**config.mk**
```make
export PLATFORM = asap7
export DESIGN_NAME = apb_cmd_master_flat
export DESIGN_NICKNAME = d
export VERILOG_FILES = /design/src/rtl/apb_cmd_master_if.sv /design/src/rtl/apb_cmd_master.sv /design/src/flat_wrapper.sv
export SDC_FILE = /design/constraint.sdc
export NUM_CORES = 1
export LEC_CHECK = 0
export ABC_AREA = 1
export CORE_MARGIN = 2.5
export CORE_UTILIZATION = 45
export CORNER = BC
export CTS_CLUSTER_DIAMETER = 50
export DETAILED_ROUTE_END_ITERATION = 12
export DONT_BUFFER_PORTS = 1
export HOLD_SLACK_MARGIN = 6.0
export PLACE_DENSITY = 0.62
export REMOVE_ABC_BUFFERS = 1
export SKIP_LAST_GASP = 1
export SYNTH_ARGS = -nofsm -noshare
export SYNTH_HDL_FRONTEND = slang
export SYNTH_SLANG_ARGS = --single-unit
```
**constraint.sdc**
```tcl
# times in ps, capacitances in fF
create_clock -name clk -period 550 [get_ports clk]
set_clock_uncertainty 15 [all_clocks]
set_input_delay 110 -clock clk [delete_from_list [all_inputs] [get_ports clk]]
set_output_delay 110 -clock clk [all_outputs]
set_load 10 [all_outputs]
```
**src/rtl/apb_cmd_master_if.sv**
```systemverilog
// Command / APB / response bundle for apb_cmd_master.
// The master modport is the command-to-APB bridge; slave is the environment
// around it (command source, APB slave and response sink).
interface apb_cmd_master_if #(
    parameter int ADDR_W = 8,
    parameter int DATA_W = 32
);
    // command stream
    logic              cmd_valid;
    logic              cmd_ready;
    logic              cmd_write;
    logic [ADDR_W-1:0] cmd_addr;
    logic [DATA_W-1:0] cmd_wdata;
    // APB bus
    logic              psel;
    logic              penable;
    logic              pwrite;
    logic [ADDR_W-1:0] paddr;
    logic [DATA_W-1:0] pwdata;
    logic              pready;
    logic [DATA_W-1:0] prdata;
    logic              pslverr;
    // response stream
    logic              rsp_valid;
    logic              rsp_ready;
    logic [DATA_W-1:0] rsp_rdata;
    logic              rsp_err;
    logic              rsp_timeout;

    modport master (
        input  cmd_valid, cmd_write, cmd_addr, cmd_wdata,
        input  pready, prdata, pslverr,
        input  rsp_ready,
        output cmd_ready,
        output psel, penable, pwrite, paddr, pwdata,
        output rsp_valid, rsp_rdata, rsp_err, rsp_timeout
    );

    modport slave (
        output cmd_valid, cmd_write, cmd_addr, cmd_wdata,
        output pready, prdata, pslverr,
        output rsp_ready,
        input  cmd_ready,
        input  psel, penable, pwrite, paddr, pwdata,
        input  rsp_valid, rsp_rdata, rsp_err, rsp_timeout
    );
endinterface

```
**src/rtl/apb_cmd_master.sv**
```systemverilog
// apb_cmd_master: turns a valid/ready command stream into APB SETUP/ACCESS
// transfers and returns read data / error status on a response handshake.
// A wait-state watchdog aborts an ACCESS phase that never sees pready.
module apb_cmd_master #(
    parameter int ADDR_W         = 8,
    parameter int DATA_W         = 32,
    parameter int TIMEOUT_CYCLES = 16   // 0 disables the watchdog
) (
    input  logic                 clk,
    input  logic                 rst,
    apb_cmd_master_if.master     bus
);

    localparam int CNT_W = (TIMEOUT_CYCLES < 1) ? 1 : $clog2(TIMEOUT_CYCLES + 1);
    localparam bit TO_EN = (TIMEOUT_CYCLES != 0);
    localparam logic [CNT_W-1:0] TO_VAL = CNT_W'(TIMEOUT_CYCLES);

    typedef enum logic [1:0] {
        IDLE   = 2'd0,
        SETUP  = 2'd1,
        ACCESS = 2'd2
    } state_t;

    state_t              state_q;
    logic                psel_q;
    logic                penable_q;
    logic                pwrite_q;
    logic [ADDR_W-1:0]   paddr_q;
    logic [DATA_W-1:0]   pwdata_q;
    logic                rsp_valid_q;
    logic [DATA_W-1:0]   rsp_rdata_q;
    logic                rsp_err_q;
    logic                rsp_timeout_q;
    logic [CNT_W-1:0]    cnt_q;

    logic                cmd_fire;
    logic [CNT_W-1:0]    cnt_d;
    logic                timeout_hit;

    // Accept only from IDLE with no unconsumed response; held low in reset.
    assign bus.cmd_ready = !rst && (state_q == IDLE) && !rsp_valid_q;
    assign cmd_fire      = bus.cmd_valid && bus.cmd_ready;

    // Wait-state counter next value; saturates so it can never wrap even
    // with the watchdog disabled.
    always_comb begin
        cnt_d       = (cnt_q == {CNT_W{1'b1}}) ? cnt_q : cnt_q + CNT_W'(1);
        timeout_hit = TO_EN && (cnt_d == TO_VAL);
    end

    // Transfer FSM with registered bus and response outputs.
    always_ff @(posedge clk or posedge rst) begin
        if (rst) begin
            state_q       <= IDLE;
            psel_q        <= 1'b0;
            penable_q     <= 1'b0;
            pwrite_q      <= 1'b0;
            paddr_q       <= '0;
            pwdata_q      <= '0;
            rsp_valid_q   <= 1'b0;
            rsp_rdata_q   <= '0;
            rsp_err_q     <= 1'b0;
            rsp_timeout_q <= 1'b0;
            cnt_q         <= '0;
        end else begin
            // Response consumed: drop valid, keep the fields as they were.
            if (rsp_valid_q && bus.rsp_ready)
                rsp_valid_q <= 1'b0;

            case (state_q)
                IDLE: begin
                    if (cmd_fire) begin
                        pwrite_q  <= bus.cmd_write;
                        paddr_q   <= bus.cmd_addr;
                        pwdata_q  <= bus.cmd_wdata;
                        psel_q    <= 1'b1;
                        penable_q <= 1'b0;
                        state_q   <= SETUP;
                    end
                end

                SETUP: begin
                    penable_q <= 1'b1;
                    cnt_q     <= '0;
                    state_q   <= ACCESS;
                end

                ACCESS: begin
                    // pready takes priority over a watchdog expiring this cycle.
                    if (bus.pready) begin
                        psel_q        <= 1'b0;
                        penable_q     <= 1'b0;
                        state_q       <= IDLE;
                        rsp_valid_q   <= 1'b1;
                        rsp_err_q     <= bus.pslverr;
                        rsp_timeout_q <= 1'b0;
                        rsp_rdata_q   <= (!pwrite_q && !bus.pslverr) ? bus.prdata : '0;
                    end else if (timeout_hit) begin
                        psel_q        <= 1'b0;
                        penable_q     <= 1'b0;
                        state_q       <= IDLE;
                        rsp_valid_q   <= 1'b1;
                        rsp_err_q     <= 1'b1;
                        rsp_timeout_q <= 1'b1;
                        rsp_rdata_q   <= '0;
                    end else begin
                        cnt_q <= cnt_d;
                    end
                end

                default: begin
                    psel_q    <= 1'b0;
                    penable_q <= 1'b0;
                    state_q   <= IDLE;
                end
            endcase
        end
    end

    assign bus.psel        = psel_q;
    assign bus.penable     = penable_q;
    assign bus.pwrite      = pwrite_q;
    assign bus.paddr       = paddr_q;
    assign bus.pwdata      = pwdata_q;
    assign bus.rsp_valid   = rsp_valid_q;
    assign bus.rsp_rdata   = rsp_rdata_q;
    assign bus.rsp_err     = rsp_err_q;
    assign bus.rsp_timeout = rsp_timeout_q;

endmodule

```
**src/flat_wrapper.sv**
```systemverilog
// flat-port wrapper written by rule: the top's interface ports become plain ports
module apb_cmd_master_flat 
#(
    parameter int ADDR_W         = 8,
    parameter int DATA_W         = 32,
    parameter int TIMEOUT_CYCLES = 16                             
)
  (clk, rst, bus_cmd_valid, bus_cmd_write, bus_cmd_addr, bus_cmd_wdata, bus_pready, bus_prdata, bus_pslverr, bus_rsp_ready, bus_cmd_ready, bus_psel, bus_penable, bus_pwrite, bus_paddr, bus_pwdata, bus_rsp_valid, bus_rsp_rdata, bus_rsp_err, bus_rsp_timeout);
  apb_cmd_master_if #(.ADDR_W(ADDR_W), .DATA_W(DATA_W)) bus_i ();
  input  logic clk;
  input  logic rst;
  input wire logic [$bits(bus_i.cmd_valid)-1:0] bus_cmd_valid;
  input wire logic [$bits(bus_i.cmd_write)-1:0] bus_cmd_write;
  input wire logic [$bits(bus_i.cmd_addr)-1:0] bus_cmd_addr;
  input wire logic [$bits(bus_i.cmd_wdata)-1:0] bus_cmd_wdata;
  input wire logic [$bits(bus_i.pready)-1:0] bus_pready;
  input wire logic [$bits(bus_i.prdata)-1:0] bus_prdata;
  input wire logic [$bits(bus_i.pslverr)-1:0] bus_pslverr;
  input wire logic [$bits(bus_i.rsp_ready)-1:0] bus_rsp_ready;
  output wire logic [$bits(bus_i.cmd_ready)-1:0] bus_cmd_ready;
  output wire logic [$bits(bus_i.psel)-1:0] bus_psel;
  output wire logic [$bits(bus_i.penable)-1:0] bus_penable;
  output wire logic [$bits(bus_i.pwrite)-1:0] bus_pwrite;
  output wire logic [$bits(bus_i.paddr)-1:0] bus_paddr;
  output wire logic [$bits(bus_i.pwdata)-1:0] bus_pwdata;
  output wire logic [$bits(bus_i.rsp_valid)-1:0] bus_rsp_valid;
  output wire logic [$bits(bus_i.rsp_rdata)-1:0] bus_rsp_rdata;
  output wire logic [$bits(bus_i.rsp_err)-1:0] bus_rsp_err;
  output wire logic [$bits(bus_i.rsp_timeout)-1:0] bus_rsp_timeout;
  assign bus_i.cmd_valid = bus_cmd_valid;
  assign bus_i.cmd_write = bus_cmd_write;
  assign bus_i.cmd_addr = bus_cmd_addr;
  assign bus_i.cmd_wdata = bus_cmd_wdata;
  assign bus_i.pready = bus_pready;
  assign bus_i.prdata = bus_prdata;
  assign bus_i.pslverr = bus_pslverr;
  assign bus_i.rsp_ready = bus_rsp_ready;
  assign bus_cmd_ready = bus_i.cmd_ready;
  assign bus_psel = bus_i.psel;
  assign bus_penable = bus_i.penable;
  assign bus_pwrite = bus_i.pwrite;
  assign bus_paddr = bus_i.paddr;
  assign bus_pwdata = bus_i.pwdata;
  assign bus_rsp_valid = bus_i.rsp_valid;
  assign bus_rsp_rdata = bus_i.rsp_rdata;
  assign bus_rsp_err = bus_i.rsp_err;
  assign bus_rsp_timeout = bus_i.rsp_timeout;
  apb_cmd_master #(.ADDR_W(ADDR_W), .DATA_W(DATA_W), .TIMEOUT_CYCLES(TIMEOUT_CYCLES)) u_core (.clk(clk), .rst(rst), .bus(bus_i));
endmodule
```
**asap7_excerpts/config.mk**
```make
# Some lines of asap7/config.mk
# The design's config.mk overrides what is set with ?=.
export DONT_USE_CELLS          = *x1p*_ASAP7* *xp*_ASAP7*
export DONT_USE_CELLS          += SDF* ICG*
export IO_PLACER_H             ?= M4
export IO_PLACER_V             ?= M5
export PLACE_DENSITY ?= 0.60
export MIN_ROUTING_LAYER       ?= M2
export MIN_CLK_ROUTING_LAYER   ?= M4
export MAX_ROUTING_LAYER       ?= M7
```
**asap7_excerpts/tech.lef**
```lef
# Some lines of asap7/lef/asap7_tech_1x_201209.lef
LAYER M2
  TYPE ROUTING ;
  DIRECTION HORIZONTAL ;
  WIDTH 0.018 ;
  PITCH 0.045 0.036 ;
END M2
LAYER M3
  TYPE ROUTING ;
  DIRECTION VERTICAL ;
  PITCH 0.036 ;
  WIDTH 0.018 ;
END M3
LAYER M4
  TYPE ROUTING ;
  DIRECTION HORIZONTAL ;
  PITCH 0.048 ;
  WIDTH 0.024 ;
END M4
LAYER M5
  TYPE ROUTING ;
  DIRECTION VERTICAL ;
  PITCH 0.048 ;
  WIDTH 0.024 ;
END M5
LAYER M6
  TYPE ROUTING ;
  DIRECTION HORIZONTAL ;
  PITCH 0.064 ;
  WIDTH 0.032 ;
END M6
LAYER M7
  TYPE ROUTING ;
  DIRECTION VERTICAL ;
  PITCH 0.064 ;
  WIDTH 0.032 ;
  TYPE ROUTING ;
  DIRECTION VERTICAL ;
END M7
# Some lines of asap7/lef/asap7sc7p5t_28_R_1x_220121a.lef
SITE asap7sc7p5t
  CLASS CORE ;
  SIZE 0.054 BY 0.270 ;
END asap7sc7p5t
```
**asap7_excerpts/setRC.tcl**
```tcl
# Some lines of asap7/setRC.tcl
# Resistance in kohm and capacitance in fF, per um of wire. Final timing uses extracted values instead.
set_layer_rc -layer M2 -resistance 4.62311E-02 -capacitance 1.84542E-01
set_layer_rc -layer M3 -resistance 3.63251E-02 -capacitance 1.53955E-01
set_layer_rc -layer M4 -resistance 2.03083E-02 -capacitance 1.89434E-01
set_layer_rc -layer M5 -resistance 1.93005E-02 -capacitance 1.71593E-01
set_layer_rc -layer M6 -resistance 1.18619E-02 -capacitance 1.76146E-01
set_layer_rc -layer M7 -resistance 1.25311E-02 -capacitance 1.47030E-01
set_wire_rc -signal -resistance 3.23151E-02 -capacitance 1.73323E-01
set_wire_rc -clock -resistance 5.13971E-02 -capacitance 1.44549E-01
```
**asap7_excerpts/cells.lib**
```liberty
/* Parts of the Liberty data used for synthesis and timing (excerpt, values as in the source).
   Cells: for some kinds of gate, the type with the most total area after synthesis (run 1). It also
   covers part of the worst setup path after layout (run 1). Some of that path's arcs have their
   delay table, in full. Further tables are examples, with their first few index points only. All
   files have the units and conditions of the first. Other cells, attributes and tables are omitted.
   */
/* asap7/lib/NLDM/asap7sc7p5t_INVBUF_RVT_FF_nldm_220122.lib.gz */
library (asap7sc7p5t_INVBUF_RVT_FF_nldm_211120) {
  delay_model : table_lookup;
  capacitive_load_unit (1,ff);
  leakage_power_unit : "1pW";
  time_unit : "1ps";
  voltage_unit : "1V";
  nom_temperature : 0;
  nom_voltage : 0.77;
  operating_conditions (PVT_0P77V_0C) {
    process : 1;
    temperature : 0;
    voltage : 0.77;
  }
  lu_table_template (delay_template_7x7_x1) {
    variable_1 : input_net_transition;
    variable_2 : total_output_net_capacitance;
  }
  cell (INVx1_ASAP7_75t_R) {
    area : 0.04374;
    leakage_power () {
      value : 32.6162;
    }
    pin (Y) {
      direction : output;
      function : "!A";
    }
    pin (A) {
      direction : input;
      capacitance : 0.683716;
    }
  }
  cell (INVx2_ASAP7_75t_R) {
    area : 0.05832;
    pin (Y) {
      direction : output;
      function : "!A";
      timing () {
        related_pin : "A";
        timing_sense : negative_unate;
        timing_type : combinational;
        cell_rise (delay_template_7x7_x1) {
          index_1 ("5, 10, 20, 40, 80, 160, 320");
          index_2 ("1.44, 2.88, 5.76, 11.52, 23.04, 46.08, 92.16");
          values ( \
            "4.89116, 6.83512, 10.7036, 18.2808, 33.4802, 63.7118, 124.294", \
            "6.27745, 8.52927, 12.3304, 19.9639, 35.1223, 65.3697, 125.889", \
            "8.25895, 11.2629, 15.8389, 23.4689, 38.5453, 68.7406, 129.233", \
            "10.978, 14.9511, 21.1601, 30.3434, 45.7047, 75.9444, 136.188", \
            "14.7425, 20.1642, 28.4331, 40.8575, 59.4439, 89.9515, 150.031", \
            "20.3441, 27.3995, 38.5863, 55.3843, 80.322, 117.479, 178.268", \
            "28.7247, 38.2065, 52.6754, 75.2637, 109.333, 159.068, 234.122" \
          );
        }
      }
    }
    pin (A) {
      direction : input;
      capacitance : 1.32045;
    }
  }
}
/* asap7/lib/NLDM/asap7sc7p5t_OA_RVT_FF_nldm_211120.lib.gz */
library (asap7sc7p5t_OA_RVT_FF_nldm_211120) {
  cell (OAI21x1_ASAP7_75t_R) {
    area : 0.11664;
    leakage_power () {
      value : 91.5746;
    }
    pin (Y) {
      direction : output;
      function : "(!A1 * !A2) + (!B)";
    }
    pin (A1) {
      direction : input;
      capacitance : 1.23921;
    }
    pin (A2) {
      direction : input;
      capacitance : 1.07892;
    }
    pin (B) {
      direction : input;
      capacitance : 1.37889;
    }
  }
}
/* asap7/lib/NLDM/asap7sc7p5t_SIMPLE_RVT_FF_nldm_211120.lib.gz */
library (asap7sc7p5t_SIMPLE_RVT_FF_nldm_250407) {
  lu_table_template (delay_template_7x7) {
    variable_1 : input_net_transition;
    variable_2 : total_output_net_capacitance;
  }
  cell (AND4x2_ASAP7_75t_R) {
    area : 0.11664;
    pin (Y) {
      direction : output;
      function : "(A * B * C * D)";
      timing () {
        related_pin : "A";
        timing_sense : positive_unate;
        timing_type : combinational;
        cell_rise (delay_template_7x7) {
          index_1 ("5, 10, 20, 40, 80, 160, 320");
          index_2 ("1.44, 2.88, 5.76, 11.52, 23.04, 46.08, 92.16");
          values ( \
            "23.8422, 27.1183, 32.4436, 41.4227, 57.486, 88.2145, 149.085", \
            "25.0184, 28.2908, 33.6164, 42.599, 58.665, 89.3973, 150.262", \
            "27.6553, 30.9214, 36.2378, 45.2048, 61.2894, 92.0315, 152.904", \
            "32.4996, 35.8135, 41.1713, 50.1566, 66.2483, 97.0005, 157.877", \
            "39.3412, 42.6134, 47.9713, 57.1183, 73.4281, 104.274, 165.149", \
            "49.1133, 52.5121, 57.9154, 66.9776, 83.1702, 114.221, 175.365", \
            "62.9647, 66.6798, 72.4223, 81.64, 97.8888, 128.802, 189.971" \
          );
        }
      }
    }
    pin (A) {
      direction : input;
      capacitance : 0.656848;
    }
    pin (B) {
      direction : input;
      capacitance : 0.613642;
    }
    pin (C) {
      direction : input;
      capacitance : 0.611367;
    }
    pin (D) {
      direction : input;
      capacitance : 0.629098;
    }
  }
}
/* asap7/lib/NLDM/asap7sc7p5t_SEQ_RVT_FF_nldm_220123.lib */
library (asap7sc7p5t_SEQ_RVT_FF_nldm_220123) {
  power_lut_template (passive_power_template_7x1) {
    variable_1 : input_transition_time;
  }
  cell (DFFASRHQNx1_ASAP7_75t_R) {
    area : 0.37908;
    leakage_power () {
      value : 190.671;
    }
    pin (QN) {
      direction : output;
      function : "IQN";
    }
    pin (CLK) {
      direction : input;
      capacitance : 0.503152;
      internal_power () {
        when : "(!D * !RESETN * !SETN * !QN)";
        rise_power (passive_power_template_7x1) {
          index_1 ("5, 10");
          values ( \
            "0.3345, 0.32966" \
          );
        }
      }
    }
    pin (D) {
      direction : input;
      capacitance : 0.623429;
    }
    pin (RESETN) {
      direction : input;
      capacitance : 0.802909;
    }
    pin (SETN) {
      direction : input;
      capacitance : 1.16446;
    }
    ff (IQN,IQNN) {
      clear : "!SETN";
      clocked_on : "CLK";
      next_state : "!D";
      preset : "!RESETN";
    }
  }
}
```
**The excerpt's cells in the synthesized netlist (run 1)**

Instances and area:

| cell type | count | area (um2) |
|---|---|---|
| DFFASRHQNx1 | 84 | 31.843 |
| OAI21x1 | 80 | 9.331 |
| INVx1 | 129 | 5.642 |
| AND4x2 | 1 | 0.117 |
| INVx2 | 2 | 0.117 |
| other types (19) | 125 | 14.770 |
| all cells | 421 | 61.819 |

**Cell delays on the worst setup path of the routed design (run 1)**

Extracted parasitics: loads include the wires, and delays are computed at the effective capacitance, not at the whole load.

- Kind: input to output
- Arrival at the input port: 110.0 ps

Arcs:

| cell type | arc | edge in and out | input wire delay (ps) | input transition (ps) | output load (fF) | arc delay (ps) |
|---|---|---|---|---|---|---|
| INVx2 | A to Y | fall to rise | 0.1 | 0.4 | 41.58 | 49.5 |
| AND4x2 | A to Y | rise to rise | 5.7 | 138.3 | 12.69 | 65.2 |

- Data arrival time: 232.4 ps
- Data required time: 425.0 ps
- Setup slack: 192.6 ps

==> run metrics, run 1 <==
status=complete, no violations; Worst R2R Setup Slack=278 ps; initial cell density of the core=0.467; via density per instance=6.17; cell family with most CP delay=simple AND/OR/NAND/NOR gates; Seq pwr share=0.343; detailed placement HPWL=1070 microns; H-tree Lvls=3; Avg Synthesized Cell Area=0.147 sq um; Power Internal=0.520 mW; reg2reg start=u_core.state_q[1]$_DFFE_PP0P_; critical path data required time=425 ps; sequential share of the synthesized area=0.515; placed cell area=65.9 sq um; Worst R2R Path Depth=5; Overflow after GRT=0; Synth area leaders=DFFASRHQNx1 (52%), OAI21x1 (15%), INVx1 (9.1%); hold crit path type=flip-flop to flip-flop; final hold viol count=0; core region area=132 sq um; Clock Path Buffers=2; post_cts resized=0; post-route setup TNS=0 ps; vias in the first global route=3414; clock power share=0.138; predominant post-synthesis flop cell=DFFASRHQNx1; total placed cells including tap cells=573; CTS Sinks=84; initial DRC count=58; fin cells=588; Die H=16.7 microns; die area=280 sq um; via count=3628; Worst Setup SP=rst; Die W=16.7 microns; footprint of the multi-input gates=21.6 sq um; worst-path cell chain=INVx2 -> AND4x2; ys async rst share=1.00; MaxCap Viol Count=0; power density over cell area=17100 mW/mm^2; Worst setup EP type=primary output; Max stage delay on crit path=65 ps; fraction of final layout cells sized beyond drive strength 1=0.0655; net load switching power=0.638 mW; Area growth, synth to finish=9.69%; ant diodes=0; Max VDD drop=4.05 mV; Peak Freq=2.80 GHz; Clk Latency, worst-skew pair=47 ps; port bufs=0; RSZ-0062 raised after global routing=false; CTS tree=done; Worst Path Max Fanout=44; synthesized instance count=421; P_leak=26.7 nW; cell taking the most area after synthesis=DFFASRHQNx1; Reg clk slew, reported paths=17 ps; Max Slew Vio Count=0; DRC violations left=0; First-pass DRT Iterations=3; Crit-path slowest cell=AND4x2; Worst path depth=2; I/O pins=158; Final Net Count=579; top cell type's share of synthesized area=0.515; worst setup path end=bus_cmd_ready; Post-CTS Setup Bufs=0; Distinct cells, synth=24; aggregate global-route resource usage=0.0577; Setup Crit Path Kind=primary input to primary output; critical path launch point type=primary input; Final Setup Violations=0; Max transition margin=0.534; Avg WL per Cell=2.26 microns; first-pass GRT wire length=2000 microns; WHS=23.1 ps; Cell Rows=42; filler instances=685; hold buffers post-CTS=0; Combinational Power Share=0.519; Final period util=0.650; Buf+Inv Stages, Crit Path=1; drt total wl=1330 microns; FF+latch area=31.8 sq um; worst endpoint data arrival time=232 ps; count leader, synth=INVx1; Post-synth top cells=INVx1 (129), DFFASRHQNx1 (84), OAI21x1 (80); largest net degree at the start of global routing=45; Worst-Margin Slew=149 ps; TritonCTS Buffers=9; RD Place Congestion=0.523; reg2reg end=u_core.bus.pwdata[8]$_DFFE_PP0P_; clock period minus worst slack=357 ps; Antenna Nets Post-Route=0; Yosys warnings=1; sw frac=0.551; fin area=67.8 sq um; Synth Register Bits=84; post-synthesis cell area=61.8 sq um; root buffer cell=BUFx4
flip-flops by register name (all words and copies together), names as in the netlist:
register                count
u_core.bus.rsp_rdata       32
u_core.bus.pwdata          32
u_core.cnt_q                5
u_core.bus.paddr            8
u_core.bus.pwrite           1
u_core.bus.rsp_valid        1
u_core.state_q              2
u_core.bus.rsp_err          1
u_core.bus.psel             1
u_core.bus.rsp_timeout      1
how the worst min path moves through the flow:
stage	depth (start not counted)	from	slack (ps)	endpoint
after floorplan	1	u_core.bus.rsp_rdata[0]$_DFFE_PP0P_	22	u_core.bus.rsp_rdata[0]$_DFFE_PP0P_
after global placement	1	u_core.bus.rsp_rdata[18]$_DFFE_PP0P_	23	u_core.bus.rsp_rdata[18]$_DFFE_PP0P_
after detailed placement	1	u_core.bus.rsp_rdata[30]$_DFFE_PP0P_	23	u_core.bus.rsp_rdata[30]$_DFFE_PP0P_
after CTS	1	u_core.bus.rsp_rdata[30]$_DFFE_PP0P_	23	u_core.bus.rsp_rdata[30]$_DFFE_PP0P_
after global routing	1	u_core.bus.rsp_rdata[9]$_DFFE_PP0P_	24	u_core.bus.rsp_rdata[9]$_DFFE_PP0P_
final	1	u_core.bus.rsp_rdata[11]$_DFFE_PP0P_	23	u_core.bus.rsp_rdata[11]$_DFFE_PP0P_
power groups by stage:
| stage | clock (mW) | sequential, mW | combinational, mW |
|---|---|---|---|
| after floorplan | 0 | 0.418 | 0.551 |
| after global placement | 0 | 0.403 | 0.606 |
| after detailed placement | 0 | 0.404 | 0.609 |
| after CTS | 0.163 | 0.398 | 0.610 |
| after global routing | 0.169 | 0.402 | 0.624 |
| final | 0.159 | 0.397 | 0.601 |
logic make-up after synthesis:
logic type / count (synthesis) / share of synthesized area
simple gates: 96 / 0.183
other cells: 1 / 0.000708
xor+xnor: 1 / 0.00259
flops: 84 / 0.515
buf+inv: 152 / 0.135
compound gates: 87 / 0.163
layer usage:
metal | vias up | GRT usage | share of wire | wire [microns]
M1 | 1314 | - | - | -
M6 | 0 | 0 | 0 | 0
M3 | 269 | 0.0848 | 0.36 | 485
M7 | - | 0 | 0 | 0
M4 | 87 | 0.0566 | 0.20 | 267
M2 | 1956 | 0.111 | 0.34 | 447
M5 | 2 | 0.0400 | 0.097 | 129
cells in the final DEF (no fill, tap or decap), types with 2 or more instances in the layout:
cell and instances:
INVx1 129, DFFASRHQNx1 84, TIEHIx1 84, OAI21x1 80, NAND2x1 44, NAND3x1 35
BUFx4 9, NOR2x1 6, BUFx8 4, BUFx3 4, NAND2x2 3, AOI21x1 3
AO21x1 3, INVx2 2, NOR2x2 2, AND3x1 2, AND2x2 2
metrics by stage:
stage	power [mW]	util	setup slack [ps]
floorplan	0.969	-	98.8
global placement	1.01	0.498	163
detailed placement	1.01	0.498	161
CTS	1.17	0.513	189
global route	1.20	0.513	185
finish	1.16	0.513	193
cell type report:
cell class	count	share of cell area
Clock buffer	15	0.0284
Inverter	132	0.0860
Multi-Input combinational cell	184	0.318
Sequential cell	84	0.470
Tap cell	84	0.0361
Tie cell	84	0.0542
Timing Repair Buffer	5	0.00731
No activity file was read; power rests on OpenSTA's default activity.
==> inputs of run 2 (changes only) <==
--- a/config.mk
+++ b/config.mk
@@ -5,7 +5,7 @@
 export SDC_FILE = /design/constraint.sdc
 export NUM_CORES = 1
 export LEC_CHECK = 0
-export ABC_AREA = 1
+export ABC_AREA = 0
 export CORE_MARGIN = 2.5
 export CORE_UTILIZATION = 45
 export CORNER = BC
@@ -13,7 +13,7 @@
 export DETAILED_ROUTE_END_ITERATION = 12
 export DONT_BUFFER_PORTS = 1
 export HOLD_SLACK_MARGIN = 6.0
-export PLACE_DENSITY = 0.62
+export PLACE_DENSITY = 0.64
 export REMOVE_ABC_BUFFERS = 1
 export SKIP_LAST_GASP = 1
 export SYNTH_ARGS = -nofsm -noshare
==> constraint.sdc (replaced) <==
# times in ps, capacitances in fF
create_clock -name clk -period 290 [get_ports clk]
set_clock_uncertainty 15 [all_clocks]
set_input_delay 58 -clock clk [delete_from_list [all_inputs] [get_ports clk]]
set_output_delay 58 -clock clk [all_outputs]
set_load 10 [all_outputs]
==> run 2 against run 1 <==
Net effect:
- the run now ends with hold timing unresolved
- non-clock buffer count is 108 higher
- final area hardly changed
- sequential power is 68% higher
- sequential share of layout area hardly changed
- via count is 3.9% higher
- die area is 10% lower
- combinational power is 65% higher
- count of clock-buffer cells in the layout is 3 lower
==> run metrics, run 2 <==
aggregate global-route resource usage=0.0636; Overflow after GRT=0; P_leak=30.4 nW; sequential share of the synthesized area=0.602; RD Place Congestion=0.519; Die H=15.8 microns; core region area=114 sq um; cell family with most CP delay=flip-flops; ant diodes=0; root buffer cell=BUFx4; Setup Crit Path Kind=flip-flop to primary output; DRC violations left=0; Avg WL per Cell=2.20 microns; Seq pwr share=0.342; Clock Path Buffers=2; TritonCTS Buffers=9; port bufs=0; Avg Synthesized Cell Area=0.156 sq um; sw frac=0.493; largest net degree at the start of global routing=85; die area=251 sq um; vias in the first global route=3462; clock period minus worst slack=244 ps; initial cell density of the core=0.465; Max stage delay on crit path=66 ps; top cell type's share of synthesized area=0.602; cell taking the most area after synthesis=DFFASRHQNx1; predominant post-synthesis flop cell=DFFASRHQNx1; FF+latch area=31.8 sq um; Post-synth top cells=INVx1 (85), DFFASRHQNx1 (84), OA21x2 (45); ys async rst share=1.00; Max transition margin=0.515; fraction of final layout cells sized beyond drive strength 1=0.416; total placed cells including tap cells=490; Final period util=0.840; power density over cell area=28800 mW/mm^2; Worst Path Max Fanout=9; critical path data required time=217 ps; via count=3768; critical path launch point type=flip-flop; Final Net Count=610; Synth area leaders=DFFASRHQNx1 (60%), OA21x2 (8.7%), AO22x1 (7.9%); failing checks=hold timing; Die W=15.8 microns; CTS Sinks=84; first-pass GRT wire length=2010 microns; Max VDD drop=10.8 mV; final hold viol count=3; fin cells=614; detailed placement HPWL=964 microns; Peak Freq=4.11 GHz; Antenna Nets Post-Route=0; net load switching power=0.963 mW; Reg clk slew, reported paths=19 ps; Cell Rows=39; MaxCap Viol Count=0; footprint of the multi-input gates=15.8 sq um; Area growth, synth to finish=28.0%; H-tree Lvls=3; Combinational Power Share=0.506; Crit-path slowest cell=DFFASRHQNx1; drt total wl=1350 microns; Yosys warnings=1; WHS=-2.85 ps; Final Setup Violations=0; commonest non-fill, non-tap cell in the layout=BUFx2; status=complete, but fails checks; I/O pins=158; worst endpoint data arrival time=171 ps; filler instances=561; Power Internal=0.990 mW; count leader, synth=INVx1; Clk Latency, worst-skew pair=47 ps; Worst-Margin Slew=155 ps; synthesized instance count=339; Distinct cells, synth=26; Synth Register Bits=84; hold crit path type=primary input to async pin; CTS tree=done; clock power share=0.152; post-synthesis cell area=52.9 sq um; Worst setup EP type=primary output; Max Slew Vio Count=0; via density per instance=6.14; First-pass DRT Iterations=3; Buf+Inv Stages, Crit Path=0; initial DRC count=142; commonest non-fill, non-tap cells in the layout=BUFx2 (108), INVx1 (84), DFFASRHQNx1 (84), TIEHIx1 (84), OA21x2 (45); worst-path cell chain=AND4x1; RSZ-0062 raised after global routing=false
## run 2: changes by cell type after synthesis, moves of 3 or more
| cell | change |
|---|---|
| AO21x1 | +3 |
| NAND2x1 | -43 |
| OR3x1 | +5 |
| BUFx6f | -6 |
| OR2x2 | +41 |
| BUFx3 | +5 |
| OA21x2 | +45 |
| NOR2x1 | -4 |
| NAND3x1 | -35 |
| NAND2x2 | -3 |
| OAI21x1 | -77 |
| AO22x1 | +32 |
| INVx1 | -44 |
## run 2: final timing paths
path | startpoint | end | slack [ps] | cells after the start
worst max-delay path | u_core.state_q[0]$_DFFE_PP0P_ | bus_cmd_ready | 46 | 1
worst max register to register | u_core.state_q[1]$_DFFE_PP0P_ | u_core.bus.rsp_rdata[15]$_DFFE_PP0P_ | 50 | 7
worst min register to register | u_core.bus.rsp_err$_DFFE_PP0P_ | u_core.bus.rsp_err$_DFFE_PP0P_ | 26 | 1
min in group clk | bus_prdata[14] | u_core.bus.rsp_rdata[14]$_DFFE_PP0P_ | 7 | 2
worst min-delay path | rst | u_core.bus.rsp_valid$_DFF_PP0_ | -3 | 2
max in group asynchronous | rst | u_core.bus.rsp_rdata[28]$_DFFE_PP0P_ | 210 | 2
## run 2: timing repair
action                                 in CTS  in global routing
endpoints found under the hold margin      76                  6
hold buffers                              102                  6
resized for setup                           0                  0
setup buffers                               0                  0
## run 2: logic make-up after synthesis
group	Yosys count	synth area share
AOI/OAI and AO/OA	91	0.195
DFF	84	0.602
buffers and inverters	103	0.0997
other	1	0.000826
and+or+nand+nor	60	0.102
## run 2: power groups by stage
stage	Combinational (mW)	Clock (mW)	Sequential [mW]
after floorplan	0.856	0	0.674
after CTS	0.992	0.301	0.667
after global placement	0.922	0	0.677
after global routing	1.02	0.315	0.675
after detailed placement	0.923	0	0.679
final	0.989	0.297	0.668
## run 2: cell type report
class / count / share of cell area
flip-flops and latches: 84 / 0.470
multi-input cells: 151 / 0.233
repair buffers: 113 / 0.124
inverters: 88 / 0.0581
tie cells: 84 / 0.0542
well taps: 78 / 0.0336
clock buffers: 12 / 0.0230
clock inverters: 4 / 0.00495
## run 2: routing by layer
layer,wire length [microns],vias up,GRT usage
M1,-,1362,-
M2,453,2003,0.132
M3,534,332,0.101
M4,278,71,0.0568
M5,87,0,0.0304
M6,0,0,0
M7,0,-,0
## run 2: through the flow
step	utilization	area, sq um	setup TNS [ps]	total power [mW]	worst slack, ps
after floorplan	-	55.2	-88.6	1.53	-88.6
after global placement	0.510	58.0	0	1.60	72.2
after detailed placement	0.510	58.0	0	1.60	70.4
after CTS	0.592	67.3	0	1.96	43.6
after global routing	0.596	67.8	0	2.01	38.0
final	0.596	67.8	0	1.95	46.4
==> inputs of run 3 (changes only) <==
==> constraint.sdc (replaced) <==
# times in ps, capacitances in fF
create_clock -name clk -period 205 [get_ports clk]
set_clock_uncertainty 15 [all_clocks]
set_input_delay 41 -clock clk [delete_from_list [all_inputs] [get_ports clk]]
set_output_delay 41 -clock clk [all_outputs]
set_load 10 [all_outputs]
==> run 3 against run 2 <==
Net effect:
- the flow finishes with violations (setup timing)
- clock power up 49%
- cell count up 15%
- count of clock-buffer cells in the layout up 1
- combinational power up 50%
- register-to-register slack worse by 53 ps
==> run metrics, run 3 (same netlist as run 2, synthesis figures left out) <==
status=complete, but fails checks; failing checks=setup timing; Avg WL per Cell=2.14 microns; Reg clk slew, reported paths=18 ps; M3 usage=0.105; via count=4297; DRC violations left=0; Final Setup Violations=17; detailed placement HPWL=1010 microns; I/O pins=158; filler instances=517; aggregate global-route resource usage=0.0645; worst endpoint data arrival time=226 ps; Final Net Count=704; Clk Latency, worst-skew pair=47 ps; Tot Pwr=2.86 mW; root buffer cell=BUFx4; RD Place Congestion=0.502; Die H=15.8 microns; TritonCTS Buffers=9; hold crit path type=primary input to async pin; Die W=15.8 microns; critical path data required time=223 ps; CTS Sinks=84; power density over cell area=38000 mW/mm^2; placed cell area=59.2 sq um; largest net degree at the start of global routing=85; final hold viol count=0; Worst setup EP type=flip-flop; port bufs=0; Cell Rows=39; core region area=114 sq um; WHS=6.63 ps; Overflow after GRT=0; Max transition margin=0.655; CTS tree=done; fin area=75.2 sq um; Area growth, synth to finish=42.1%; First-pass DRT Iterations=4; fin util=0.662; total placed cells including tap cells=501; drt total wl=1520 microns; initial DRC count=82; Max VDD drop=19.8 mV; via density per instance=6.08; Peak Freq=4.80 GHz; P_leak=36.1 nW; final worst slack=-3.12 ps; ant diodes=0; Clock Path Buffers=2; routing usage on M4=0.0548; Max Slew Vio Count=0; MaxCap Viol Count=0; initial cell density of the core=0.465; commonest non-fill, non-tap cells in the layout=BUFx2 (187), INVx1 (84), DFFASRHQNx1 (84), TIEHIx1 (84), OA21x2 (45); RSZ-0062 raised after global routing=true; Antenna Nets Post-Route=0; commonest non-fill, non-tap cell in the layout=BUFx2; post-route setup TNS=-29.5 ps; Worst-Margin Slew=110 ps; Final period util=1.02; Setup Crit Path Kind=flip-flop to flip-flop; M2 GRT Util=0.130; Worst Path Max Fanout=16; fraction of final layout cells sized beyond drive strength 1=0.504; vias in the first global route=3566; fin cells=707; gr busiest metal=M2; worst slack, placed=20.2 ps; critical path launch point type=flip-flop; H-tree Lvls=3; die area=251 sq um; clock period minus worst slack=208 ps; first-pass GRT wire length=2040 microns
run 3: worst max-delay path, stage by stage (launching register included):
cell,delay (ps)
DFFASRHQNx1,45
BUFx3,17
INVx2,12
AND2x2,18
AND4x2,32
BUFx6f,18
AO22x1,18
BUFx2,14
run 3: path summary, 6_finish.rpt:
kind	startpoint	endpoint	slack, ps	depth (start not counted)
worst max-delay path	u_core.state_q[1]$_DFFE_PP0P_	u_core.bus.rsp_rdata[11]$_DFFE_PP0P_	-3	7
worst min-delay path	rst	u_core.cnt_q[4]$_DFFE_PP0P_	7	3
worst max register to register	u_core.state_q[1]$_DFFE_PP0P_	u_core.bus.rsp_rdata[11]$_DFFE_PP0P_	-3	7
worst min register to register	u_core.bus.rsp_err$_DFFE_PP0P_	u_core.bus.rsp_err$_DFFE_PP0P_	26	1
max in group asynchronous	rst	u_core.bus.paddr[7]$_DFFE_PP0P_	135	3
min in group clk	rst	u_core.state_q[0]$_DFFE_PP0P_	8	3
run 3: report_power, final:
part | internal (mW) | switching, mW | leakage [nW] | total [mW]
Sequential | 0.859 | 0.0735 | 9.53 | 0.932
Combinational | 0.390 | 1.09 | 24.9 | 1.48
Clock | 0.241 | 0.202 | 1.70 | 0.443
Total | 1.49 | 1.37 | 36.1 | 2.86
run 3: cell type report:
class                      count  area, sq um  share of cell area
multi-input combinational    151         15.8               0.210
clock inverter                 2        0.146             0.00194
clock buffer                  13         1.85              0.0246
tie                           84         3.67              0.0488
inverter                      88         3.94              0.0523
timing repair buffer         207         15.7               0.209
tap                           78         2.27              0.0302
sequential                    84         31.8               0.423
run 3: routing by layer:
metal	vias to the layer above	wire [microns]
M7	-	0
M6	0	0
M5	0	103
M4	80	299
M3	401	630
M2	2267	483
M1	1549	-
run 3: what timing repair did:
| item | 4_1_cts | 5_1_grt |
|---|---|---|
| gates cloned | 0 | 2 |
| setup endpoints to repair | 1 | 28 |
| pin swaps | 0 | 1 |
| hold endpoints to repair | 162 | 157 |
| hold buffers | 105 | 81 |
| gates resized for setup | 0 | 4 |
| setup buffers | 4 | 0 |
